Note: the PDK is modified. The flow below ran on ASAP7 with modified .lib files, in which the cells' delays, pin capacitances and power were randomly rescaled. The results are therefore not those of the original ASAP7. The other PDK files (.lef, .gds, wire RC) are unchanged.

File: config.mk
export PLATFORM = asap7
export DESIGN_NAME = in_port_scheduler
export DESIGN_NICKNAME = d
export VERILOG_FILES = /design/src/rtl/in_port_scheduler_pkg.sv /design/src/rtl/in_port_scheduler_picker.sv /design/src/rtl/in_port_scheduler.sv
export SDC_FILE = /design/constraint.sdc
export NUM_CORES = 1
export LEC_CHECK = 0
export BC_NLDM_LIB_FILES = /design/modified/asap7sc7p5t_AO_RVT_FF_nldm_211120.lib /design/modified/asap7sc7p5t_INVBUF_RVT_FF_nldm_220122.lib /design/modified/asap7sc7p5t_OA_RVT_FF_nldm_211120.lib /design/modified/asap7sc7p5t_SIMPLE_RVT_FF_nldm_211120.lib /design/modified/asap7sc7p5t_SEQ_RVT_FF_nldm_220123.lib
export BUFFER_PORTS_ARGS = -buffer_cell BUFx2_ASAP7_75t_R
export CAP_MARGIN = 20
export CORE_UTILIZATION = 25
export CORNER = BC
export DETAILED_ROUTE_END_ITERATION = 6
export HOLD_SLACK_MARGIN = 15.0
export SLEW_MARGIN = 10
export SYNTH_ARGS = -nofsm -noshare
export SYNTH_HDL_FRONTEND = slang
export SYNTH_HIERARCHICAL = 1
export SYNTH_MINIMUM_KEEP_SIZE = 0
export SYNTH_SLANG_ARGS = --single-unit
File: constraint.sdc
# times in ps, capacitances in fF
create_clock -name clk -period 320 [get_ports clk]
set_input_delay 0 -clock clk [delete_from_list [all_inputs] [get_ports clk]]
set_output_delay 0 -clock clk [all_outputs]
set_load 1 [all_outputs]
File: src/rtl/in_port_scheduler_pkg.sv
// Shared types and build-time defaults for the input-port scheduler.
// Macro values come from generate_parameter.vh when present; fallbacks keep the slice standalone.
`ifndef PORT_NUM
`define PORT_NUM 4
`endif
`ifndef DATA_WIDTH
`define DATA_WIDTH 32
`endif
`ifndef DATA_LENGTH_MAX
`define DATA_LENGTH_MAX 16
`endif

package in_port_scheduler_pkg;

   localparam int DEF_PORT_NUM     = `PORT_NUM;
   localparam int DEF_DATA_WIDTH   = `DATA_WIDTH;
   localparam int DEF_WIDTH_LENGTH = $clog2(`DATA_LENGTH_MAX);

   typedef enum logic [1:0] {
      ST_IDLE    = 2'd0,
      ST_HEAD    = 2'd1,
      ST_READ    = 2'd2,
      ST_RELEASE = 2'd3
   } sched_state_t;

   // Modulo increment used to advance the round-robin pointer past the served port.
   function automatic int wrap_inc(input int value, input int modulus);
      return (value + 1 >= modulus) ? 0 : value + 1;
   endfunction

endpackage

File: src/rtl/in_port_scheduler_picker.sv
// Combinational round-robin picker: first set request at or after ptr, wrapping to 0.
module rr_priority_picker #(
   parameter int PORT_NUM = 4,
   parameter int IDX_W    = 2
) (
   input  logic [PORT_NUM-1:0] req,
   input  logic [IDX_W-1:0]    ptr,
   output logic                any,
   output logic [IDX_W-1:0]    idx
);

   logic [PORT_NUM-1:0] rot;
   logic [IDX_W:0]      sum;

   // Rotate so bit 0 is the port at ptr; the lowest set bit then wins.
   assign rot = PORT_NUM'({req, req} >> ptr);

   always_comb begin
      any = |rot;
      sum = '0;
      for (int j = PORT_NUM - 1; j >= 0; j--) begin
         if (rot[j]) begin
            sum = {1'b0, ptr} + (IDX_W+1)'(j);
         end
      end
      if (sum >= (IDX_W+1)'(PORT_NUM)) begin
         idx = IDX_W'(sum - (IDX_W+1)'(PORT_NUM));
      end else begin
         idx = sum[IDX_W-1:0];
      end
   end

endmodule

File: src/rtl/in_port_scheduler.sv
// Moves completed packets from per-port input FIFOs into the shared cache write port,
// one packet at a time: header beat (control word), len data beats, then a ready pulse.
module in_port_scheduler
   import in_port_scheduler_pkg::*;
#(
   parameter  int PORT_NUM     = DEF_PORT_NUM,
   parameter  int DATA_WIDTH   = DEF_DATA_WIDTH,
   parameter  int WIDTH_LENGTH = DEF_WIDTH_LENGTH,
   localparam int IDX_W        = (PORT_NUM > 1) ? $clog2(PORT_NUM) : 1
) (
   input  logic                           clk,
   input  logic                           rst,
   input  logic [PORT_NUM-1:0]            port_done,
   input  logic [PORT_NUM*DATA_WIDTH-1:0] port_ctrl_data,
   output logic [PORT_NUM-1:0]            port_ready,
   output logic [PORT_NUM-1:0]            fifo_rd_en,
   input  logic [PORT_NUM*DATA_WIDTH-1:0] fifo_rd_data,
   input  logic                           cache_space_ok,
   output logic                           cache_wr_valid,
   output logic [DATA_WIDTH-1:0]          cache_wr_data,
   output logic                           cache_sop,
   output logic                           cache_eop,
   output logic [IDX_W-1:0]               cache_wr_port
);

   localparam logic [WIDTH_LENGTH-1:0] LEN_ONE = WIDTH_LENGTH'(1);

   sched_state_t            state, state_nxt;
   logic [IDX_W-1:0]        rr_ptr;
   logic [IDX_W-1:0]        grant_id;
   logic [IDX_W-1:0]        pick_idx;
   logic                    pick_any;
   logic                    start;
   logic                    rd_now;
   logic                    last_rd;
   logic [WIDTH_LENGTH-1:0] len;
   logic [WIDTH_LENGTH-1:0] cnt;
   logic                    rd_en_d;
   logic                    last_d;
   logic [DATA_WIDTH-1:0]   ctrl_sel;
   logic [DATA_WIDTH-1:0]   fifo_sel;

   rr_priority_picker #(
      .PORT_NUM (PORT_NUM),
      .IDX_W    (IDX_W)
   ) u_picker (
      .req (port_done),
      .ptr (rr_ptr),
      .any (pick_any),
      .idx (pick_idx)
   );

   assign ctrl_sel = port_ctrl_data[grant_id*DATA_WIDTH +: DATA_WIDTH];
   assign fifo_sel = fifo_rd_data[grant_id*DATA_WIDTH +: DATA_WIDTH];
   assign start    = (state == ST_IDLE) && pick_any && cache_space_ok;
   assign rd_now   = (state == ST_READ);
   // len is nonzero whenever READ is entered, so len-1 never wraps here.
   assign last_rd  = (cnt == len - LEN_ONE);

   always_ff @(posedge clk) begin
      if (rst) begin
         state    <= ST_IDLE;
         rr_ptr   <= '0;
         grant_id <= '0;
         cnt      <= '0;
         rd_en_d  <= 1'b0;
         last_d   <= 1'b0;
      end else begin
         state   <= state_nxt;
         rd_en_d <= rd_now;
         last_d  <= rd_now && last_rd;
         case (state)
            ST_IDLE:    if (start) grant_id <= pick_idx;
            ST_HEAD:    cnt <= '0;
            ST_READ:    cnt <= cnt + LEN_ONE;
            ST_RELEASE: rr_ptr <= IDX_W'(wrap_inc(int'(grant_id), PORT_NUM));
            default:    ;
         endcase
      end
   end

   // Packet length is datapath state: only meaningful after a grant loads it.
   always_ff @(posedge clk) begin
      if (start) begin
         len <= port_ctrl_data[pick_idx*DATA_WIDTH +: WIDTH_LENGTH];
      end
   end

   always_comb begin
      state_nxt = state;
      case (state)
         ST_IDLE:    if (start) state_nxt = ST_HEAD;
         ST_HEAD:    state_nxt = (len != '0) ? ST_READ : ST_RELEASE;
         ST_READ:    if (last_rd) state_nxt = ST_RELEASE;
         ST_RELEASE: state_nxt = ST_IDLE;
         default:    state_nxt = ST_IDLE;
      endcase
   end

   always_comb begin
      fifo_rd_en     = '0;
      port_ready     = '0;
      cache_wr_valid = 1'b0;
      cache_wr_data  = '0;
      cache_sop      = 1'b0;
      cache_eop      = 1'b0;
      cache_wr_port  = '0;
      if (rd_now) begin
         fifo_rd_en[grant_id] = 1'b1;
      end
      if (state == ST_RELEASE) begin
         port_ready[grant_id] = 1'b1;
      end
      // Header and data beats never coincide: rd_en_d is low throughout HEAD.
      if (state == ST_HEAD) begin
         cache_wr_valid = 1'b1;
         cache_sop      = 1'b1;
         cache_eop      = (len == '0);
         cache_wr_data  = ctrl_sel;
      end else if (rd_en_d) begin
         cache_wr_valid = 1'b1;
         cache_eop      = last_d;
         cache_wr_data  = fifo_sel;
      end
      if (cache_wr_valid) begin
         cache_wr_port = grant_id;
      end
   end

endmodule

File: asap7_excerpts/config.mk
# Excerpt of asap7/config.mk
# The design's config.mk overrides what is set with ?=.
export DONT_USE_CELLS          = *x1p*_ASAP7* *xp*_ASAP7*
export DONT_USE_CELLS          += SDF* ICG*
export PLACE_DENSITY ?= 0.60
export MIN_ROUTING_LAYER       ?= M2
export MIN_CLK_ROUTING_LAYER   ?= M4
export MAX_ROUTING_LAYER       ?= M7
File: asap7_excerpts/tech.lef
# Excerpt of asap7/lef/asap7_tech_1x_201209.lef
LAYER M1
  TYPE ROUTING ;
  DIRECTION VERTICAL ;
  PITCH 0.036 ;
  WIDTH 0.018 ;
END M1
LAYER M2
  TYPE ROUTING ;
  DIRECTION HORIZONTAL ;
  WIDTH 0.018 ;
  PITCH 0.045 0.036 ;
END M2
LAYER M3
  TYPE ROUTING ;
  DIRECTION VERTICAL ;
  PITCH 0.036 ;
  WIDTH 0.018 ;
END M3
LAYER M4
  TYPE ROUTING ;
  DIRECTION HORIZONTAL ;
  PITCH 0.048 ;
  WIDTH 0.024 ;
END M4
LAYER M5
  TYPE ROUTING ;
  DIRECTION VERTICAL ;
  PITCH 0.048 ;
  WIDTH 0.024 ;
END M5
LAYER M6
  TYPE ROUTING ;
  DIRECTION HORIZONTAL ;
  PITCH 0.064 ;
  WIDTH 0.032 ;
END M6
LAYER M7
  TYPE ROUTING ;
  DIRECTION VERTICAL ;
  PITCH 0.064 ;
  WIDTH 0.032 ;
  TYPE ROUTING ;
  DIRECTION VERTICAL ;
END M7
# Excerpt of asap7/lef/asap7sc7p5t_28_R_1x_220121a.lef
SITE asap7sc7p5t
  CLASS CORE ;
  SIZE 0.054 BY 0.270 ;
END asap7sc7p5t
File: asap7_excerpts/setRC.tcl
# Excerpt of asap7/setRC.tcl
# Resistance in kohm and capacitance in fF, per um of wire. Final timing uses extracted values instead.
set_layer_rc -layer M2 -resistance 4.62311E-02 -capacitance 1.84542E-01
set_layer_rc -layer M3 -resistance 3.63251E-02 -capacitance 1.53955E-01
set_layer_rc -layer M4 -resistance 2.03083E-02 -capacitance 1.89434E-01
set_layer_rc -layer M5 -resistance 1.93005E-02 -capacitance 1.71593E-01
set_layer_rc -layer M6 -resistance 1.18619E-02 -capacitance 1.76146E-01
set_layer_rc -layer M7 -resistance 1.25311E-02 -capacitance 1.47030E-01
set_wire_rc -signal -resistance 3.23151E-02 -capacitance 1.73323E-01
set_wire_rc -clock -resistance 5.13971E-02 -capacitance 1.44549E-01
File: asap7_excerpts/modified/cells.lib
/* modified .lib: these are not the original PDK's values */
/* An excerpt, not the whole library; the values are the modified ones that the flow read. It holds,
   for a selection of cell families, the type with the most instances after synthesis of the first
   run. Some cells of the worst setup path after layout of the first run are included. Delay tables
   are given for some arcs of that path, cut to the rows and columns near its slews and loads.
   Further tables are examples, with their first few index points only. Units and nominal
   conditions, the same in each file, are given once. Everything else is left out. */
/* /design/modified/asap7sc7p5t_AO_RVT_FF_nldm_211120.lib (modified) */
library (asap7sc7p5t_AO_RVT_FF_nldm_211120) {
  delay_model : table_lookup;
  capacitive_load_unit (1,ff);
  leakage_power_unit : "1pW";
  time_unit : "1ps";
  voltage_unit : "1V";
  nom_voltage : 0.77;
  lu_table_template (delay_template_7x7_x1) {
    variable_1 : input_net_transition;
    variable_2 : total_output_net_capacitance;
  }
  power_lut_template (power_template_7x7_x1) {
    variable_1 : input_transition_time;
    variable_2 : total_output_net_capacitance;
  }
  cell (AO21x1_ASAP7_75t_R) {
    area : 0.08748;
    leakage_power () {
      value : 84.4756;
    }
    pin (Y) {
      direction : output;
      function : "(A1 * A2) + (B)";
      timing () {
        related_pin : "A1";
        timing_sense : positive_unate;
        timing_type : combinational;
        cell_fall (delay_template_7x7_x1) {
          index_1 ("80, 160, 320");
          index_2 ("0.72, 1.44");
          values ( \
            "17.8964, 19.3818", \
            "23.3994, 24.9897", \
            "31.8481, 33.6021" \
          );
        }
      }
      internal_power () {
        related_pin : "B";
        when : "(!A1 * !A2)";
        rise_power (power_template_7x7_x1) {
          index_1 ("5, 10");
          index_2 ("0.72, 1.44");
          values ( \
            "0.10837, 0.113468", \
            "0.103166, 0.107361" \
          );
        }
      }
    }
    pin (A1) {
      direction : input;
      capacitance : 0.80601;
      rise_capacitance : 0.80601;
      fall_capacitance : 0.795076;
    }
    pin (A2) {
      direction : input;
      capacitance : 0.824425;
      rise_capacitance : 0.824425;
      fall_capacitance : 0.824201;
    }
    pin (B) {
      direction : input;
      capacitance : 0.824802;
      rise_capacitance : 0.814863;
      fall_capacitance : 0.824802;
    }
  }
}
/* /design/modified/asap7sc7p5t_INVBUF_RVT_FF_nldm_220122.lib (modified) */
library (asap7sc7p5t_INVBUF_RVT_FF_nldm_211120) {
  lu_table_template (delay_template_7x7_x1) {
    variable_1 : input_net_transition;
    variable_2 : total_output_net_capacitance;
  }
  cell (BUFx2_ASAP7_75t_R) {
    area : 0.0729;
    leakage_power () {
      value : 158.301;
    }
    pin (Y) {
      direction : output;
      function : "A";
      timing () {
        related_pin : "A";
        timing_sense : positive_unate;
        timing_type : combinational;
        cell_fall (delay_template_7x7_x1) {
          index_1 ("5, 10");
          index_2 ("1.44, 2.88");
          values ( \
            "9.10867, 10.6117", \
            "10.2224, 11.7267" \
          );
        }
      }
    }
    pin (A) {
      direction : input;
      capacitance : 0.703991;
      rise_capacitance : 0.703991;
      fall_capacitance : 0.703581;
    }
  }
  cell (INVx1_ASAP7_75t_R) {
    area : 0.04374;
    leakage_power () {
      value : 50.5551;
    }
    pin (Y) {
      direction : output;
      function : "!A";
      timing () {
        related_pin : "A";
        timing_sense : negative_unate;
        timing_type : combinational;
        cell_rise (delay_template_7x7_x1) {
          index_1 ("20, 40, 80, 160");
          index_2 ("0.72, 1.44, 2.88");
          values ( \
            "7.47025, 9.93696, 13.8239", \
            "9.96104, 13.2321, 18.439", \
            "13.3884, 17.8796, 24.8205", \
            "18.3807, 24.3426, 33.5905" \
          );
        }
      }
    }
    pin (A) {
      direction : input;
      capacitance : 0.793111;
      rise_capacitance : 0.793066;
      fall_capacitance : 0.793111;
    }
  }
  cell (INVx2_ASAP7_75t_R) {
    area : 0.05832;
    pin (Y) {
      direction : output;
      function : "!A";
      timing () {
        related_pin : "A";
        timing_sense : negative_unate;
        timing_type : combinational;
        cell_rise (delay_template_7x7_x1) {
          index_1 ("5, 10, 20, 40");
          index_2 ("23.04, 46.08");
          values ( \
            "28.793, 54.7921", \
            "30.2052, 56.2179", \
            "33.149, 59.1169", \
            "39.306, 65.3122" \
          );
        }
      }
    }
    pin (A) {
      direction : input;
      capacitance : 1.53172;
      rise_capacitance : 1.53061;
      fall_capacitance : 1.53172;
    }
  }
}
/* /design/modified/asap7sc7p5t_OA_RVT_FF_nldm_211120.lib (modified) */
library (asap7sc7p5t_OA_RVT_FF_nldm_211120) {
  lu_table_template (delay_template_7x7_x1) {
    variable_1 : input_net_transition;
    variable_2 : total_output_net_capacitance;
  }
  power_lut_template (power_template_7x7_x1) {
    variable_1 : input_transition_time;
    variable_2 : total_output_net_capacitance;
  }
  cell (OA211x2_ASAP7_75t_R) {
    area : 0.11664;
    leakage_power () {
      value : 170.299;
    }
    pin (Y) {
      direction : output;
      function : "(A1 * B * C) + (A2 * B * C)";
      timing () {
        related_pin : "A1";
        timing_sense : positive_unate;
        timing_type : combinational;
        cell_rise (delay_template_7x7_x1) {
          index_1 ("5, 10, 20");
          index_2 ("1.44, 2.88");
          values ( \
            "11.4218, 13.1237", \
            "12.2594, 13.9048", \
            "13.8721, 15.5575" \
          );
        }
      }
      internal_power () {
        related_pin : "C";
        when : "(!A1 * A2 * B)";
        rise_power (power_template_7x7_x1) {
          index_1 ("5, 10");
          index_2 ("1.44, 2.88");
          values ( \
            "0.188659, 0.193591", \
            "0.18691, 0.191675" \
          );
        }
      }
    }
    pin (A1) {
      direction : input;
      capacitance : 0.741397;
      rise_capacitance : 0.735195;
      fall_capacitance : 0.741397;
    }
    pin (A2) {
      direction : input;
      capacitance : 0.781474;
      rise_capacitance : 0.780992;
      fall_capacitance : 0.781474;
    }
    pin (B) {
      direction : input;
      capacitance : 0.598713;
      rise_capacitance : 0.598713;
      fall_capacitance : 0.589499;
    }
    pin (C) {
      direction : input;
      capacitance : 0.612748;
      rise_capacitance : 0.612748;
      fall_capacitance : 0.601625;
    }
  }
}
/* /design/modified/asap7sc7p5t_SIMPLE_RVT_FF_nldm_211120.lib (modified) */
library (asap7sc7p5t_SIMPLE_RVT_FF_nldm_250407) {
  lu_table_template (delay_template_7x7) {
    variable_1 : input_net_transition;
    variable_2 : total_output_net_capacitance;
  }
  power_lut_template (power_template_7x7) {
    variable_1 : input_transition_time;
    variable_2 : total_output_net_capacitance;
  }
  cell (AND2x2_ASAP7_75t_R) {
    area : 0.08748;
    cell_leakage_power : 149.879;
    leakage_power () {
      value : 149.879;
    }
    pin (Y) {
      direction : output;
      function : "(A * B)";
      timing () {
        related_pin : "A";
        timing_sense : positive_unate;
        timing_type : combinational;
        cell_rise (delay_template_7x7) {
          index_1 ("5, 10");
          index_2 ("1.44, 2.88");
          values ( \
            "9.96866, 11.6756", \
            "10.634, 12.3393" \
          );
        }
      }
      internal_power () {
        related_pin : "B";
        rise_power (power_template_7x7) {
          index_1 ("5, 10");
          index_2 ("1.44, 2.88, 5.76");
          values ( \
            "0.398457, 0.411763, 0.42457", \
            "0.392432, 0.404063, 0.418166" \
          );
        }
      }
    }
    pin (A) {
      direction : input;
      capacitance : 0.769117;
      rise_capacitance : 0.769117;
      fall_capacitance : 0.753761;
    }
    pin (B) {
      direction : input;
      capacitance : 0.784735;
      rise_capacitance : 0.783549;
      fall_capacitance : 0.784735;
    }
  }
  cell (NAND2x1_ASAP7_75t_R) {
    area : 0.08748;
    cell_leakage_power : 78.1344;
    leakage_power () {
      value : 78.1344;
    }
    pin (Y) {
      direction : output;
      function : "(!A) + (!B)";
      timing () {
        related_pin : "B";
        timing_sense : negative_unate;
        timing_type : combinational;
        cell_fall (delay_template_7x7) {
          index_1 ("20, 40");
          index_2 ("1.44, 2.88, 5.76, 11.52");
          values ( \
            "5.47727, 7.60309, 10.9864, 17.3856", \
            "6.75285, 9.56478, 13.9527, 20.7879" \
          );
        }
      }
    }
    pin (A) {
      direction : input;
      capacitance : 1.38109;
      rise_capacitance : 1.38109;
      fall_capacitance : 1.338;
    }
    pin (B) {
      direction : input;
      capacitance : 1.3831;
      rise_capacitance : 1.38104;
      fall_capacitance : 1.3831;
    }
  }
  cell (NOR2x1_ASAP7_75t_R) {
    area : 0.08748;
    cell_leakage_power : 62.3871;
    leakage_power () {
      value : 62.3871;
    }
    pin (Y) {
      direction : output;
      function : "(!A * !B)";
      timing () {
        related_pin : "B";
        timing_sense : negative_unate;
        timing_type : combinational;
        cell_fall (delay_template_7x7) {
          index_1 ("40, 80, 160");
          index_2 ("23.04, 46.08");
          values ( \
            "38.0233, 67.3492", \
            "45.1553, 74.508", \
            "58.3781, 88.8085" \
          );
        }
      }
    }
    pin (A) {
      direction : input;
      capacitance : 1.44896;
      rise_capacitance : 1.40016;
      fall_capacitance : 1.44896;
    }
    pin (B) {
      direction : input;
      capacitance : 1.46857;
      rise_capacitance : 1.46857;
      fall_capacitance : 1.46597;
    }
  }
  cell (OR2x2_ASAP7_75t_R) {
    area : 0.08748;
    cell_leakage_power : 180.49;
    leakage_power () {
      value : 180.49;
    }
    pin (Y) {
      direction : output;
      function : "(A) + (B)";
      timing () {
        related_pin : "A";
        timing_sense : positive_unate;
        timing_type : combinational;
        cell_rise (delay_template_7x7) {
          index_1 ("5, 10, 20");
          index_2 ("1.44, 2.88, 5.76");
          values ( \
            "8.42738, 9.81701, 12.2667", \
            "9.3482, 10.7342, 13.1885", \
            "11.0837, 12.4696, 14.9174" \
          );
        }
      }
    }
    pin (A) {
      direction : input;
      capacitance : 0.775061;
      rise_capacitance : 0.75804;
      fall_capacitance : 0.775061;
    }
    pin (B) {
      direction : input;
      capacitance : 0.772257;
      rise_capacitance : 0.772257;
      fall_capacitance : 0.771486;
    }
  }
  cell (XNOR2x2_ASAP7_75t_R) {
    area : 0.16038;
    cell_leakage_power : 131.21;
    leakage_power () {
      value : 131.21;
    }
    pin (Y) {
      direction : output;
      function : "(A * B) + (!A * !B)";
      timing () {
        related_pin : "A";
        timing_sense : non_unate;
        timing_type : combinational;
        cell_rise (delay_template_7x7) {
          index_1 ("5, 10, 20");
          index_2 ("1.44, 2.88");
          values ( \
            "14.5147, 16.1019", \
            "15.3235, 16.9144", \
            "16.739, 18.328" \
          );
        }
      }
    }
    pin (A) {
      direction : input;
      capacitance : 1.09306;
      rise_capacitance : 1.08659;
      fall_capacitance : 1.09306;
    }
    pin (B) {
      direction : input;
      capacitance : 1.02448;
      rise_capacitance : 1.02448;
      fall_capacitance : 0.927399;
    }
  }
}
/* /design/modified/asap7sc7p5t_SEQ_RVT_FF_nldm_220123.lib (modified) */
library (asap7sc7p5t_SEQ_RVT_FF_nldm_220123) {
  lu_table_template (delay_template_7x7) {
    variable_1 : input_net_transition;
    variable_2 : total_output_net_capacitance;
  }
  cell (DFFHQNx1_ASAP7_75t_R) {
    area : 0.2916;
    leakage_power () {
      value : 236.596;
    }
    pin (QN) {
      direction : output;
      function : "IQN";
      timing () {
        related_pin : "CLK";
        timing_sense : non_unate;
        timing_type : rising_edge;
        cell_fall (delay_template_7x7) {
          index_1 ("10, 20, 40");
          index_2 ("5.76, 11.52, 23.04");
          values ( \
            "35.8483, 46.0347, 64.8535", \
            "37.7201, 47.9274, 66.7262", \
            "40.4247, 50.6248, 69.4326" \
          );
        }
      }
    }
    pin (CLK) {
      direction : input;
      capacitance : 0.783015;
      rise_capacitance : 0.776174;
      fall_capacitance : 0.783015;
    }
    pin (D) {
      direction : input;
      capacitance : 0.932025;
      rise_capacitance : 0.932025;
      fall_capacitance : 0.928884;
    }
    ff (IQN,IQNN) {
      clocked_on : "CLK";
      next_state : "!D";
    }
  }
}
# results with the modified .lib
---- The excerpt's cells in the synthesized netlist of the first run ----
cells by type
  library cell                   number  total area (µm²)
  AO21x1                         200     17.496
  AND2x2                         169     14.784
  OA211x2                        44      5.132
  BUFx2                          41      2.989
  OR2x2                          30      2.624
  INVx1                          25      1.094
  DFFHQNx1                       16      4.666
  NAND2x1                        12      1.050
  NOR2x1                         6       0.525
  XNOR2x2                        4       0.642
  INVx2                          3       0.175
  types not in the excerpt (14)  60      6.269
  all cells                      610     57.445

---- Slew, load and delay along the final worst setup path of the first run ----
Extracted parasitics: loads include the wires, and delays are computed at the effective capacitance, not at the whole load.
launch
  kind .................................... register to output
  launch clock arrival .................... 27.0 ps
arcs
  library cell  pins     edges       wire delay to the input (ps)  input slew (ps)  output load (fF)  arc delay (ps)
  DFFHQNx1      CLK->QN  rise->fall  0.0                           13.9             12.25             47.5
  INVx1         A->Y     fall->rise  0.8                           49.6             2.38              17.9
  NAND2x1       B->Y     rise->fall  0.2                           22.6             4.90              10.2
  INVx2         A->Y     fall->rise  0.3                           16.5             33.38             39.3
  NOR2x1        B->Y     rise->fall  2.0                           95.3             34.31             56.0
  AO21x1        A1->Y    fall->fall  11.6                          114.3            0.93              20.7
  BUFx2         A->Y     fall->fall  0.1                           6.5              1.31              9.3
end of the path
  data arrival time ....................... 243.0 ps
  data required time ...................... 320.0 ps
  path slack .............................. 77.0 ps

# results with the modified .lib
==> metrics.log, run 1 <==
[metrics] number of DRC markers in iteration 0: 113
[metrics] Chip Width: 17.2 um
[metrics] placement row count: 55
[metrics] core footprint: 225 sq um
[metrics] nature of the critical path endpoint: output pin
[metrics] switching power: 0.000351 W
[metrics] M3 wire length: 890 um
[metrics] proportion of netlist area held by the largest area contributor: 30.5%
[metrics] WP data required: 320 ps
[metrics] vias in the first global route: 6356
[metrics] leading post-synthesis cells by cell area: AO21x1, AND2x2, OA211x2, DFFHQNx1, BUFx2
[metrics] minimum period implied by the final worst setup slack: 243 ps
[metrics] Pins Over Slew Limit: 0
[metrics] synthesized instance count: 610
[metrics] M4 Track Usage GR: 4.63%
[metrics] routing usage on M2: 18.8%
[metrics] syn_area_per_cell: 0.0942 sq um
[metrics] biggest fanout along the worst timing path: 37
[metrics] unique cell type count in the Yosys netlist: 25
[metrics] classification of the worst setup path: reg -> out
[metrics] TritonCTS buffer count: 3
[metrics] Comb pwr share: 80.0%
[metrics] RSZ-0062 raised after global routing: no
[metrics] Data arrival, critical path: 243 ps
[metrics] clock-pin slew on the worst setup and hold paths: 14 ps
[metrics] power per cell area: 8720 mW/mm^2
[metrics] CTS max path bufs: 2
[metrics] gpl congestion: 0.583
[metrics] first-pass GRT wire length: 3.30 mm
[metrics] final hold violation count: 0
[metrics] Antenna Nets Post-Route: 0
[metrics] kind of cell adding the most delay to the critical path: buffers and inverters
[metrics] iteration count of the initial detailed-routing pass: 3
[metrics] final worst slack: 77.0 ps
[metrics] cell internal pwr: 0.000372 W
[metrics] all-layer global routing usage: 8.54%
[metrics] wire length the detailed router placed on M2: 805 um
[metrics] total detailed-routing wirelength: 2.19 mm
[metrics] Max Freq: 4.12 GHz
[metrics] via count: 6619
[metrics] sequential area share after synthesis: 8.12%
[metrics] count of H-tree levels built during CTS: 1
[metrics] biggest area consumer among synthesized cells: AO21x1
[metrics] max-cap viol count: 0
[metrics] Fillers: 1229
[metrics] # diodes: 0
[metrics] routed length per placed instance: 2.14 um
[metrics] combined area of all synthesized cells: 57.4 sq um
[metrics] Critical Path, Cell by Cell: INVx1 -> NAND2x1 -> INVx2 -> NOR2x1 -> AO21x1 -> BUFx2
[metrics] M4 layer wire length in the routed design: 327 um
[metrics] total gr overflow: 0
[metrics] final hold slack: 14.8 ps
[metrics] die area: 294 sq um
[metrics] number of register bits inferred by synthesis: 16
[metrics] maximum number of pins on one net before global-route repair: 86
[metrics] status: complete, no violations
[metrics] IO Port Bufs: 307
[metrics] proportion of power drawn by flip-flops and latches: 12.6%
[metrics] DRC errors left: 0
[metrics] aggregate negative setup slack: 0 ps
[metrics] Clk Latency, worst-skew pair: 28 ps
[metrics] proportion of layout cells with a drive suffix above 1: 67.6%
[metrics] I/O pin total: 308
[metrics] worst slew margin relative to its limit: 55.5%
[metrics] clock tree from TritonCTS: built
[metrics] estimated wirelength of the detail-placed design: 1.73 mm
[metrics] average vias per placed instance: 6.46
[metrics] worst hold path class: in -> reg
[metrics] layer with the highest usage after global routing: M2
[metrics] final setup skew: 1.81 ps
[metrics] startpoint type of the worst setup path: register
[metrics] non-filler cells, final: 1024
[metrics] net switching share of the total power: 48.6%
[metrics] part of the cycle the worst path needs: 75.9%
[metrics] Peak supply drop: 2460 uV
[metrics] instance area at placement: 79.6 sq um
[metrics] Yosys warning total: 33
[metrics] number of endpoints failing setup at the final stage: 0
[metrics] Starting Density: 25.6%
[metrics] instance count after placement with tap cells included: 981
[metrics] pre-CTS setup slack: 109 ps
[metrics] M3 usage in global routing: 14.9%
[metrics] Largest stage delay, worst path: 56 ps
[metrics] transition time at the pin with the least slew margin: 142 ps
[metrics] library cell contributing the largest single delay on the critical path: NOR2x1
[metrics] cell area after layout: 82.8 sq um
[metrics] die height: 17.2 um
[metrics] cell chosen for the clock root: BUFx4
[metrics] PostCTS Resize Cnt: 0
[metrics] Nets: 1178
[metrics] number of buffer and inverter stages on the critical path: 3
[metrics] Sink Count: 16
[metrics] Clk network pwr share: 7.5%
[metrics] Area Growth Syn to Fin: 44.2%
[metrics] syn_nets: 873
[metrics] Leak: 91.7 nW
-- power groups by stage --
stage	clock (W)	combinational (W)	sequential, W
after floorplan	0	0.000451	0.0000822
after global placement	0	0.000558	0.0000924
after detailed placement	0	0.000558	0.0000926
after CTS	0.0000534	0.000579	0.0000910
after global routing	0.0000559	0.000604	0.0000921
final	0.0000540	0.000578	0.0000908
-- synth_stat cells --
cell / n
BUFx4f: 1
AND4x1: 1
NOR2x1: 6
AOI211x1: 2
BUFx3: 10
OAI21x1: 4
AO32x1: 1
AOI21x1: 3
XOR2x2: 2
OR2x2: 30
OR4x1: 4
DFFHQNx1: 16
OR3x1: 6
BUFx6f: 3
AND2x2: 169
INVx1: 25
NAND2x1: 12
OA21x2: 5
AO221x1: 2
AO21x1: 200
AND3x1: 16
XNOR2x2: 4
BUFx2: 41
INVx2: 3
OA211x2: 44
-- worst paths after layout --
check / from / endpoint / slack [ps] / cells past startpoint
worst max-delay path: state[0]$_SDFFE_PP0P_ / cache_wr_data[3] / 77 / 6
worst max register to register: rr_ptr[1]$_SDFFE_PP0P_ / len[0]$_DFFE_PP_ / 137 / 11
worst min-delay path: port_done[0] / state[0]$_SDFFE_PP0P_ / 15 / 5
worst min register to register: len[3]$_DFFE_PP_ / len[3]$_DFFE_PP_ / 35 / 2
-- metrics by stage --
| step | total power (W) | util [%] |
|---|---|---|
| 3_3_place_gp | 0.000651 | 35.5 |
| 3_5_place_dp | 0.000650 | 35.5 |
| 4_1_cts | 0.000723 | 36.9 |
| 5_1_grt | 0.000752 | 36.9 |
| 6_report | 0.000723 | 36.9 |
| 2_1_floorplan | 0.000533 | - |
-- layout by cell type (no fill, tap or decap), types with 5 or more instances in the layout --
cell type	n
BUFx3	6
OR2x2	30
NAND2x1	12
AND2x2	169
BUFx2	346
AND3x1	16
OA21x2	5
OA211x2	44
DFFHQNx1	15
OR3x1	6
AO21x1	200
NOR2x1	6
INVx1	24
-- worst reg2reg max path: cells and delay by family (launching register included) --
family	cells	stage delay [ps]
AO/OA/AOI/OAI	5	75
buffers and inverters	5	74
AND/OR/NAND/NOR	1	8
flip-flops	1	24
-- registers in the layout, summed over array words and instances (netlist names) --
name      count
cnt           4
len           4
rd_en_d       1
state         2
rr_ptr        2
last_d        1
grant_id      2
-- metal layers --
metal,part of all wire [%],vias to the layer above
M7,0,-
M6,0,0
M5,7.7,0
M4,15,154
M3,41,519
M2,37,3247
M1,-,2699
-- cell type report --
class | instances | area (sq um) | area share [%]
Clock buffer | 3 | 0.306 | 0.370
Clock inverter | 1 | 0.0583 | 0.0704
Inverter | 28 | 1.30 | 1.57
Multi-Input combinational cell | 511 | 47.1 | 56.9
Sequential cell | 16 | 4.68 | 5.65
Tap cell | 110 | 3.21 | 3.87
Timing Repair Buffer | 355 | 26.2 | 31.6
-- what timing repair did --
action	in CTS	in global routing
hold buffers	39	0
setup buffers	0	0
setup endpoints to repair	0	0
hold endpoints to repair	15	0
-- logic make-up after synthesis --
| family | count (synthesis) | share of synthesized area (%) |
|---|---|---|
| xor gates and xnor gates | 6 | 1.68 |
| AOI/OAI and AO/OA | 261 | 43.0 |
| and+or+nand+nor | 244 | 37.3 |
| DFF | 16 | 8.12 |
| buffers and inverters | 83 | 9.90 |
Power figures use the tool's default switching activity.
==> inputs of run 2 (changes only) <==
clock period = 220 ps   (was 320 ps; I/O delays follow)
# results with the modified .lib
==> metrics.log, run 2 (synthesized netlist as in run 1, its figures left out) <==
[metrics] status: complete, no violations
[metrics] TritonCTS buffer count: 3
[metrics] top library cells by usage in the layout, fill and taps aside: BUFx2, AO21x1, AND2x2, OA211x2, OR2x2
[metrics] I/O pin total: 308
[metrics] proportion of layout cells with a drive suffix above 1: 67.8%
[metrics] Critical Path, Cell by Cell: BUFx6f -> AND2x2 -> AO21x1 -> OR2x2 -> OA211x2 -> AO21x1 -> BUFx2
[metrics] via count: 6696
[metrics] gpl congestion: 0.587
[metrics] die area: 294 sq um
[metrics] max-cap viol count: 0
[metrics] Chip Width: 17.2 um
[metrics] clock tree from TritonCTS: built
[metrics] largest registers in the final layout: cnt (4), len (4)
[metrics] number of buffer and inverter stages on the critical path: 2
[metrics] # diodes: 0
[metrics] routed length per placed instance: 2.14 um
[metrics] iteration count of the initial detailed-routing pass: 6
[metrics] destination of the worst hold path: grant_id[1]$_SDFFE_PP0P_
[metrics] WHS Path Cells: 7
[metrics] IO Port Bufs: 307
[metrics] Starting Density: 25.6%
[metrics] Largest stage delay, worst path: 38 ps
[metrics] nature of the critical path endpoint: output pin
[metrics] startpoint type of the worst setup path: register
[metrics] instance count after placement with tap cells included: 986
[metrics] worst reg2reg startpoint: rr_ptr[1]$_SDFFE_PP0P_
[metrics] clock-pin slew on the worst setup and hold paths: 13 ps
[metrics] average vias per placed instance: 6.50
[metrics] total gr overflow: 0
[metrics] classification of the worst setup path: reg -> out
[metrics] library cell contributing the largest single delay on the critical path: DFFHQNx2
[metrics] number of endpoints failing setup at the final stage: 0
[metrics] M3 wire length: 933 um
[metrics] vias in the first global route: 6335
[metrics] cell chosen for the clock root: BUFx4
[metrics] wire length the detailed router placed on M2: 776 um
[metrics] Pins Over Slew Limit: 0
[metrics] part of the cycle the worst path needs: 97.4%
[metrics] Antenna Nets Post-Route: 0
[metrics] launch point of the critical path: grant_id[1]$_SDFFE_PP0P_
[metrics] biggest fanout along the worst timing path: 76
[metrics] minimum period implied by the final worst setup slack: 214 ps
[metrics] non-filler cells, final: 1030
[metrics] CTS max path bufs: 2
[metrics] die height: 17.2 um
[metrics] M4 layer wire length in the routed design: 330 um
[metrics] worst slew margin relative to its limit: 36.2%
[metrics] Area Growth Syn to Fin: 45.6%
[metrics] number of DRC markers in iteration 0: 128
[metrics] Clk Latency, worst-skew pair: 27 ps
[metrics] total detailed-routing wirelength: 2.20 mm
[metrics] maximum number of pins on one net before global-route repair: 77
[metrics] Nets: 1184
[metrics] placement row count: 55
[metrics] highest metal layer with signal wires: M5
[metrics] RSZ-0062 raised after global routing: no
[metrics] Sink Count: 16
[metrics] kind of cell adding the most delay to the critical path: simple AND/OR/NAND/NOR gates
[metrics] r2r setup slk: 38 ps
[metrics] most common library cell in the layout ignoring fill and taps: BUFx2
[metrics] count of H-tree levels built during CTS: 1
[metrics] final hold violation count: 0
[metrics] WP data required: 220 ps
[metrics] first-pass GRT wire length: 3.31 mm
[metrics] Reg-to-Reg End: len[0]$_DFFE_PP_
[metrics] start point of the worst hold path: rst
[metrics] all-layer global routing usage: 8.63%
[metrics] Peak supply drop: 3940 uV
[metrics] worst hold path class: in -> reg
[metrics] DRC errors left: 0
[metrics] Max Freq: 4.67 GHz
[metrics] Leak: 93.4 nW
[metrics] aggregate negative setup slack: 0 ps
[metrics] transition time at the pin with the least slew margin: 204 ps
[metrics] final setup skew: 1.58 ps
[metrics] most common cell type on the critical path: AO21x1
[metrics] core footprint: 225 sq um
[metrics] estimated wirelength of the detail-placed design: 1.75 mm
[metrics] R2R depth: 11
[metrics] power per cell area: 12800 mW/mm^2
[metrics] Data arrival, critical path: 214 ps
-- run 2: layer usage --
layer | vias up | track usage [%]
M7 | - | 0
M6 | 0 | 0
M5 | 0 | 3.72
M4 | 141 | 4.68
M3 | 538 | 15.5
M2 | 3306 | 18.6
M1 | 2711 | -
-- run 2: worst max path at each step --
stage,to,slack (ps),cells after the start
6_report,cache_wr_data[5],6,7
3_5_place_dp,cache_wr_data[24],51,8
4_1_cts,cache_wr_data[27],23,8
3_3_place_gp,cache_wr_data[26],54,8
5_1_grt,cache_wr_data[24],13,8
2_1_floorplan,len[1]$_DFFE_PP_,85,9
-- run 2: tightest hold or removal path, cell delays in order --
cell and delay (ps):
BUFx2 7, BUFx2 8, BUFx2 8, BUFx2 8
BUFx2 9, AOI211x1 4, BUFx2 8
-- run 2: metrics by stage --
stage	utilization (%)	hold slack [ps]	total power (W)	cell area, sq um	worst slack [ps]
2_1_floorplan	-	-3.22	0.000775	57.4	85.2
3_3_place_gp	35.7	7.82	0.000957	80.2	54.1
3_5_place_dp	35.7	8.13	0.000956	80.2	51.4
4_1_cts	37.2	16.7	0.00106	83.5	22.7
5_1_grt	37.2	16.8	0.00111	83.6	12.7
6_report	37.2	16.7	0.00107	83.6	5.70
-- run 2: where the power goes --
part | total [W] | switching, W | internal [W]
logic | 0.000867 | 0.000438 | 0.000429
registers | 0.000123 | 0.0000261 | 0.0000969
clock network | 0.0000786 | 0.0000516 | 0.0000270
-- run 2: layout make-up --
class,count,area [sq um]
Fill cell,1210,141
Multi-Input combinational cell,511,47.2
Timing Repair Buffer,361,26.9
Sequential cell,16,4.68
Tap cell,110,3.21
Inverter,28,1.30
Clock buffer,3,0.306
Clock inverter,1,0.0583
-- run 2: repair_timing --
action / in CTS / in global routing
endpoints found under the hold margin: 15 / 0
endpoints found under the setup margin: 0 / 8
setup buffers: 0 / 0
hold buffers: 40 / 0
resized for setup: 0 / 2
==> inputs of run 3 (changes only) <==
ABC_AREA = 1   (was default)
# results with the modified .lib
==> metrics.log, run 3 <==
[metrics] status: complete, no violations
[metrics] final hold slack: 15.3 ps
[metrics] Peak supply drop: 4020 uV
[metrics] final setup skew: 1.53 ps
[metrics] all-layer global routing usage: 8.98%
[metrics] gpl congestion: 0.586
[metrics] proportion of layout cells with a drive suffix above 1: 66.1%
[metrics] Reg-to-Reg End: len[0]$_DFFE_PP_
[metrics] first-pass GRT wire length: 3.07 mm
[metrics] Critical Path, Cell by Cell: INVx3 -> NOR2x2 -> AO22x1 -> OA21x2 -> OR2x2 -> BUFx2
[metrics] Starting Density: 25.7%
[metrics] part of the cycle the worst path needs: 95.0%
[metrics] IO Port Bufs: 307
[metrics] maximum number of pins on one net before global-route repair: 66
[metrics] startpoint type of the worst setup path: register
[metrics] net switching share of the total power: 51.0%
[metrics] via count: 5902
[metrics] # diodes: 0
[metrics] cell internal pwr: 0.000425 W
[metrics] commonest register cell after synthesis: DFFHQNx1
[metrics] iteration count of the initial detailed-routing pass: 3
[metrics] aggregate negative setup slack: 0 ps
[metrics] total gr overflow: 0
[metrics] syn_area_per_cell: 0.113 sq um
[metrics] Comb pwr share: 75.7%
[metrics] Largest stage delay, worst path: 43 ps
[metrics] r2r setup slk: 24 ps
[metrics] leading post-synthesis cells by cell area: AO22x1, OA21x2, DFFHQNx1, OR2x2, NAND2x1
[metrics] number of DRC markers in iteration 0: 65
[metrics] estimated wirelength of the detail-placed design: 1.73 mm
[metrics] Data arrival, critical path: 209 ps
[metrics] Area Growth Syn to Fin: 48.8%
[metrics] Sink Count: 16
[metrics] I/O pin total: 308
[metrics] top library cells by usage in the layout, fill and taps aside: BUFx2, AO22x1, OA21x2, OR2x2, NAND2x1
[metrics] classification of the worst setup path: reg -> out
[metrics] CTS max path bufs: 2
[metrics] worst slew margin relative to its limit: 45.8%
[metrics] placement row count: 52
[metrics] Antenna Nets Post-Route: 0
[metrics] vias in the first global route: 5710
[metrics] biggest area consumer among synthesized cells: AO22x1
[metrics] Max Freq: 4.78 GHz
[metrics] synthesized instance count: 456
[metrics] minimum period implied by the final worst setup slack: 209 ps
[metrics] total detailed-routing wirelength: 2.13 mm
[metrics] cell chosen for the clock root: BUFx4
[metrics] library cell contributing the largest single delay on the critical path: DFFHQNx1
[metrics] max-cap viol count: 0
[metrics] TritonCTS buffer count: 3
[metrics] average vias per placed instance: 6.78
[metrics] Fillers: 1084
[metrics] Leak: 73.2 nW
[metrics] WP data required: 220 ps
[metrics] proportion of power drawn by flip-flops and latches: 15.2%
[metrics] sequential area share after synthesis: 9.05%
[metrics] most common library cells after synthesis: AO22x1, OA21x2, OR2x2, NAND2x1
[metrics] core footprint: 201 sq um
[metrics] DRC errors left: 0
[metrics] number of setup buffers added after CTS: 0
[metrics] Clk network pwr share: 9.0%
[metrics] final hold violation count: 0
[metrics] nature of the critical path endpoint: output pin
[metrics] R2R depth: 17
[metrics] count of H-tree levels built during CTS: 1
[metrics] most frequent cell after synthesis: AO22x1
[metrics] worst reg2reg startpoint: rr_ptr[0]$_SDFFE_PP0P_
[metrics] clock tree from TritonCTS: built
[metrics] Nets: 1030
[metrics] proportion of netlist area held by the largest area contributor: 32.6%
[metrics] most common library cell in the layout ignoring fill and taps: BUFx2
[metrics] Clk Latency, worst-skew pair: 27 ps
[metrics] transition time at the pin with the least slew margin: 173 ps
[metrics] number of register bits inferred by synthesis: 16
[metrics] syn_nets: 719
[metrics] routed length per placed instance: 2.45 um
[metrics] number of endpoints failing setup at the final stage: 0
[metrics] power per cell area: 11300 mW/mm^2
[metrics] die height: 16.4 um
[metrics] RSZ-0062 raised after global routing: no
[metrics] Pins Over Slew Limit: 0
[metrics] biggest fanout along the worst timing path: 65
[metrics] Chip Width: 16.4 um
[metrics] WHS Path Cells: 6
[metrics] clock-pin slew on the worst setup and hold paths: 13 ps
[metrics] die area: 268 sq um
[metrics] largest registers in the final layout: cnt (4), len (4)
[metrics] combined area of all synthesized cells: 51.5 sq um
[metrics] worst hold path class: in -> reg
[metrics] destination of the worst hold path: len[1]$_DFFE_PP_
[metrics] unique cell type count in the Yosys netlist: 31
[metrics] overall power after layout: 0.000867 W
[metrics] Yosys warning total: 33
[metrics] start point of the worst hold path: port_ctrl_data[33]
[metrics] switching power: 0.000442 W
[metrics] proportion of synthesized flip-flops having asynchronous set or reset: 0%
-- run 3: what timing repair did --
| action | 4_1_cts | 5_1_grt |
|---|---|---|
| hold buffers | 32 | 0 |
| setup endpoints to repair | 0 | 2 |
| hold endpoints to repair | 16 | 0 |
| resized for setup | 0 | 1 |
-- run 3: per-layer routing --
layer,up-vias,routed length [um],GRT usage (%)
M7,-,0,0
M6,0,0,0
M5,0,269,5.79
M4,193,277,3.31
M3,462,851,16.1
M2,2936,733,19.2
M1,2311,-,-
-- run 3: worst max path at each step --
| stage | from | endpoint | depth (start not counted) |
|---|---|---|---|
| 6_report | grant_id[0]$_SDFFE_PP0P_ | cache_wr_data[13] | 6 |
| 3_3_place_gp | rr_ptr[0]$_SDFFE_PP0P_ | len[0]$_DFFE_PP_ | 13 |
| 4_1_cts | rr_ptr[0]$_SDFFE_PP0P_ | len[0]$_DFFE_PP_ | 17 |
| 2_1_floorplan | rr_ptr[0]$_SDFFE_PP0P_ | len[2]$_DFFE_PP_ | 14 |
| 5_1_grt | grant_id[0]$_SDFFE_PP0P_ | cache_wr_data[12] | 6 |
| 3_5_place_dp | rr_ptr[0]$_SDFFE_PP0P_ | len[0]$_DFFE_PP_ | 13 |
-- run 3: kinds of logic after synthesis --
group | after synthesis | share of synthesized area (%)
AOI/OAI and AO/OA | 251 | 57.8
and+or+nand+nor | 118 | 22.2
buffers and inverters | 69 | 10.3
DFF | 16 | 9.05
xor gates and xnor gates | 2 | 0.622
-- run 3: through the flow --
| step | utilization (%) | instance area, sq um | std cells | setup slack, ps |
|---|---|---|---|---|
| 2_1_floorplan | - | 51.5 | 456 | 41.5 |
| 3_3_place_gp | 36.8 | 74.0 | 834 | 34.9 |
| 3_5_place_dp | 36.8 | 74.0 | 834 | 32.9 |
| 4_1_cts | 38.2 | 76.7 | 870 | 8.90 |
| 5_1_grt | 38.2 | 76.7 | 870 | 6.07 |
| 6_report | 38.2 | 76.7 | 870 | 11.0 |
-- run 3: critical path: cells and delay by family, from the launching register on --
kind,cells,cell delay (ps)
flops,1,43
compound gates,2,41
buf+inv,2,23
simple gates,2,22
-- run 3: layout make-up --
type	count	area, sq um	area share (%)
well taps	104	3.03	3.95
flip-flops and latches	16	4.67	6.08
multi-input cells	371	41.6	54.2
inverters	28	1.49	1.94
clock buffers	3	0.306	0.399
repair buffers	347	25.6	33.4
clock inverters	1	0.0583	0.0760
-- run 3: power by group through the flow --
stage	sequential, W	clock (W)	combinational [W]
2_1_floorplan	0.000120	0	0.000501
3_3_place_gp	0.000135	0	0.000630
3_5_place_dp	0.000135	0	0.000629
4_1_cts	0.000132	0.0000789	0.000654
5_1_grt	0.000133	0.0000823	0.000684
6_report	0.000132	0.0000782	0.000656
